## src/rtl/run_detector.sv

```systemverilog
// run_detector: parametrised Moore detector for RUN_LEN consecutive qualified ones on w.
// Optional hit counter / sticky overflow flag built only when RUN_DETECTOR_HITCNT_EN is
// defined; otherwise hit_cnt and hit_ovf are tied to zero.
module run_detector #(
  parameter int unsigned RUN_LEN = 3,
  parameter int unsigned CNT_W   = 8,
  localparam int unsigned RunW   = $clog2(RUN_LEN + 1)
) (
  input  logic             clk,
  input  logic             rst,
  input  logic             en,
  input  logic             w,
  input  logic             overlap,
  input  logic             clr,
  output logic             z,
  output logic [RunW-1:0]  run_cnt,
  output logic [CNT_W-1:0] hit_cnt,
  output logic             hit_ovf
);

  typedef enum logic [1:0] {
    StIdle = 2'd0,
    StRun  = 2'd1,
    StHit  = 2'd2
  } state_e;

  localparam logic [RunW-1:0] RunMax  = RunW'(RUN_LEN);
  localparam logic [RunW-1:0] RunLast = RunW'(RUN_LEN - 1);
  localparam logic [RunW-1:0] RunOne  = RunW'(1);

  state_e          state_q;
  logic [RunW-1:0] run_q;
  logic            z_q;

  // FSM: state, run length and registered z (z_q mirrors state_q == StHit)
  always_ff @(posedge clk or negedge rst) begin
    if (!rst) begin
      state_q <= StIdle;
      run_q   <= '0;
      z_q     <= 1'b0;
    end else if (clr) begin
      state_q <= StIdle;
      run_q   <= '0;
      z_q     <= 1'b0;
    end else if (!en) begin
      // Hold, but still recover from an illegal encoding
      if (state_q != StIdle && state_q != StRun && state_q != StHit) begin
        state_q <= StIdle;
        run_q   <= '0;
        z_q     <= 1'b0;
      end
    end else if (!w) begin
      state_q <= StIdle;
      run_q   <= '0;
      z_q     <= 1'b0;
    end else begin
      case (state_q)
        StIdle: begin
          state_q <= StRun;
          run_q   <= RunOne;
          z_q     <= 1'b0;
        end
        StRun: begin
          if (run_q == RunLast) begin
            state_q <= StHit;
            run_q   <= RunMax;
            z_q     <= 1'b1;
          end else begin
            run_q   <= run_q + RunOne;
            z_q     <= 1'b0;
          end
        end
        StHit: begin
          if (overlap) begin
            z_q <= 1'b1;
          end else begin
            // Current one starts a fresh run
            state_q <= StRun;
            run_q   <= RunOne;
            z_q     <= 1'b0;
          end
        end
        default: begin
          state_q <= StIdle;
          run_q   <= '0;
          z_q     <= 1'b0;
        end
      endcase
    end
  end

  assign z       = z_q;
  assign run_cnt = run_q;

`ifdef RUN_DETECTOR_HITCNT_EN
  logic             hit_evt;
  logic [CNT_W-1:0] hit_cnt_q;
  logic             hit_ovf_q;

  // A hit is any qualified edge whose next state is HIT
  always_comb begin
    hit_evt = 1'b0;
    if (!clr && en && w) begin
      hit_evt = (state_q == StRun && run_q == RunLast) || (state_q == StHit && overlap);
    end
  end

  // Saturating hit counter with sticky overflow
  always_ff @(posedge clk or negedge rst) begin
    if (!rst) begin
      hit_cnt_q <= '0;
      hit_ovf_q <= 1'b0;
    end else if (clr) begin
      hit_cnt_q <= '0;
      hit_ovf_q <= 1'b0;
    end else if (hit_evt) begin
      if (&hit_cnt_q) begin
        hit_ovf_q <= 1'b1;
      end else begin
        hit_cnt_q <= hit_cnt_q + CNT_W'(1);
      end
    end
  end

  assign hit_cnt = hit_cnt_q;
  assign hit_ovf = hit_ovf_q;
`else
  assign hit_cnt = '0;
  assign hit_ovf = 1'b0;
`endif

endmodule

```

## config.mk

```make
export PLATFORM = asap7
export DESIGN_NAME = run_detector
export DESIGN_NICKNAME = d
export VERILOG_FILES = /design/src/rtl/run_detector.sv
export SDC_FILE = /design/constraint.sdc
export NUM_CORES = 1
export LEC_CHECK = 0
export BUFFER_PORTS_ARGS = -buffer_cell BUFx2_ASAP7_75t_R
export CAP_MARGIN = 10
export CORE_AREA = 1 1 5.1 5.3
export CORNER = TC
export DETAILED_ROUTE_END_ITERATION = 16
export DIE_AREA = 0 0 6.1 6.3
export PLACE_DENSITY = 0.59
export REMOVE_ABC_BUFFERS = 1
export SLEW_MARGIN = 10
export SYNTH_ARGS = -nofsm -noshare
export SYNTH_HDL_FRONTEND = slang
export SYNTH_SLANG_ARGS = --single-unit
```

## constraint.sdc

```tcl
# times in ps, capacitances in fF
create_clock -name clk -period 520 [get_ports clk]
set_input_delay 26 -clock clk [delete_from_list [all_inputs] [get_ports clk]]
set_output_delay 26 -clock clk [all_outputs]
set_load 2 [all_outputs]
```

==> flow_summary.ini <==
[clocking]
cts_resized = 0
root_buffer = BUFx2
post-cts-setup-buffer-count = 0
cts_inserted_buffers = 3
htree_levels = 1
clk_pin_slew_worst_paths_ps = 11
cts.path.max_buffers = 2
clock_latency_ps = 35
cts_sinks = 5
cts_tree = built

[cells_and_area]
nets = 69
n_antenna_cell = 0
final_common_cell = BUFx2
final_util = 0.423
layout-drive-gt1-share = 0.306
area_delta_synth_final_pct = 34.1
mostFrequentLayoutCells = 14 x BUFx2, 9 x TIELOx1, 6 x INVx1
final_area_um2 = 6.94

[floorplanning]
io-pin-count = 18
start_util = 0.316
chipWidth_um = 6.10
core_area_um2 = 16.4
die_area_um2 = 38.4
die_h_um = 6.30
row_count = 15

[timing]
holdWs_ps = 14.7
maxSlewHeadroom = 0.851
setup_viol = 0
tns_ps = 0
timing.fmax_ghz = 4.62
slew_violations = 0
clock_skew_ps = 1.50
min_period_ps = 216
rsz0062_at_grt = no
hold_viol_final = 0
period_share = 0.416
tightestPinTransition_ps = 47.6

[power]
p_total_uw = 25.1
p_seq_frac = 0.309
vdd_drop_max_v = 0.000844
pwr-share-clk = 0.477
combPwrFrac = 0.215
p_leak_nw = 4.06
p_sw_uw = 8.11
p_int_uw = 17.0
powerDensity_mw_per_mm2 = 3620
swShare = 0.323

[setup_path]
regToRegStartpoint = state_q[1]$_DFFE_PN0P_
crit_type = flip-flop to flip-flop
worstRegToRegCells = 4
crit_chain = INVx1 -> OR5x1 -> OR3x1 -> AOI22x1
crit_buf_inv = 1
path_depth = 4
critical-path-top-delay-family = simple AND/OR/NAND/NOR gates
end_kind = flip-flop
slowest_delay_ps = 71
critPathMaxFanout = 5
critPathLaunchType = flip-flop
cpMaxStageDelayCell = DFFASRHQNx1
worstPathArrival_ps = 232
cp.required_ps = 536
reg2reg_to = state_q[1]$_DFFE_PN0P_
r2r_slack_ps = 304

[global_route]
grt_pass1_vias = 385
gr-total-overflow = 0
grt_pass1_wl_um = 149
grt.total_usage = 0.0329
grt_max_degree = 6

[placement]
routabilityCongestion = 0.464
io_buffers = 8
placed_area_um2 = 6.50
dp_hpwl_um = 81.9

[yosys]
synth_cells = 45
yosys.area.top_type_share = 0.366
synth_cell_type_count = 20
synth_area_um2 = 5.18
ys_warn_count = 1
synth_seq_cells = 5
syn_area_per_cell_um2 = 0.115
yosysTopAreaCell = DFFASRHQNx1
synth_area_leaders = DFFASRHQNx1 37%, BUFx2 13%, AO21x1 8.5%
ys_seq_area_frac = 0.366

[drt]
drtIter0Drc = 5
num_vias = 426
first_pass_iters = 2
route.detailed.drc = 0
ant_nets = 0
drt-total-wl_um = 95
routedWlPerCell_um = 1.03
vias_per_cell = 4.63

[flow_run]
max-cap-violations = 0

[hold_path]
hp-class = input pin to asynchronous set/reset pin

[outcome]
status = finished clean
[through the flow]
| step | std cells | worst slack, ps |
|---|---|---|
| 3_3_place_gp | 86 | 299 |
| 6_report | 92 | 304 |
| 4_1_cts | 92 | 305 |
| 2_1_floorplan | 48 | 308 |
| 5_1_grt | 92 | 298 |
| 3_5_place_dp | 86 | 300 |
[cells in the mapped netlist]
cell         instances
OAI21x1              1
OR3x1                2
DFFASRHQNx1          5
NAND2x1              1
AND2x2               1
TIEHIx1              1
AND5x1               1
OA21x2               1
AOI22x1              1
AO221x1              1
AND3x1               3
TIELOx1              1
AOI21x1              1
INVx1                6
AO21x1               5
BUFx2                9
OR5x1                1
AND4x2               1
AO22x1               1
INVx2                2
[layout make-up]
class | count | area (µm²)
clock buffer | 4 | 0.292
fill | 94 | 9.46
inverter | 8 | 0.379
multi-input combinational | 21 | 2.16
sequential | 5 | 1.90
tap | 30 | 0.875
tie | 14 | 0.612
timing repair buffer | 10 | 0.729
[logic make-up (layout without fill, tap and decap cells)]
group,count (synthesis),in the layout,share of synthesized area
simple gates,10,10,0.186
other cells,2,14,0.0169
compound gates,11,11,0.231
flops,5,5,0.366
buf+inv,17,22,0.200
[flip-flops by register name (all words and copies together) (netlist names)]
signal   count
run_cnt      2
z            1
state_q      2
[worst reg2reg max path: cells and delay by family, from the launching register on]
family / cells / stage delay (ps)
buffers and inverters: 1 / 21
DFF: 1 / 71
and+or+nand+nor: 2 / 87
AOI/OAI and AO/OA: 1 / 18
[how the worst max path moves through the flow]
stage | start | to | slack, ps
final | state_q[1]$_DFFE_PN0P_ | state_q[1]$_DFFE_PN0P_ | 304
after detailed placement | state_q[1]$_DFFE_PN0P_ | state_q[1]$_DFFE_PN0P_ | 300
after CTS | state_q[1]$_DFFE_PN0P_ | state_q[1]$_DFFE_PN0P_ | 305
after global routing | state_q[1]$_DFFE_PN0P_ | state_q[1]$_DFFE_PN0P_ | 298
after global placement | state_q[1]$_DFFE_PN0P_ | state_q[1]$_DFFE_PN0P_ | 299
after floorplan | state_q[1]$_DFFE_PN0P_ | state_q[1]$_DFFE_PN0P_ | 308
[what timing repair did]
item                                    in CTS  in global routing
hold buffers                                 2                  0
endpoints found under the hold margin        5                  0
endpoints found under the setup margin       0                  0
[routing by layer]
metal / share of wire / global-route usage / wire length [µm] / vias to the layer above
M4: 0.17 / 0.0333 / 16 / 14
M1: - / - / - / 163
M6: 0 / 0 / 0 / 0
M5: 0.084 / 0.0218 / 8 / 0
M2: 0.29 / 0.0586 / 28 / 209
M7: 0 / 0 / 0 / -
M3: 0.44 / 0.0529 / 42 / 40
[power groups by stage]
stage	registers (mW)	logic, mW	clock network [mW]
global route	0.00779	0.00569	0.0131
finish	0.00776	0.00539	0.0120
detailed placement	0.00790	0.00507	0
CTS	0.00777	0.00533	0.0123
floorplan	0.00783	0.00354	0
global placement	0.00789	0.00510	0
(Power assumes the default switching activity.)
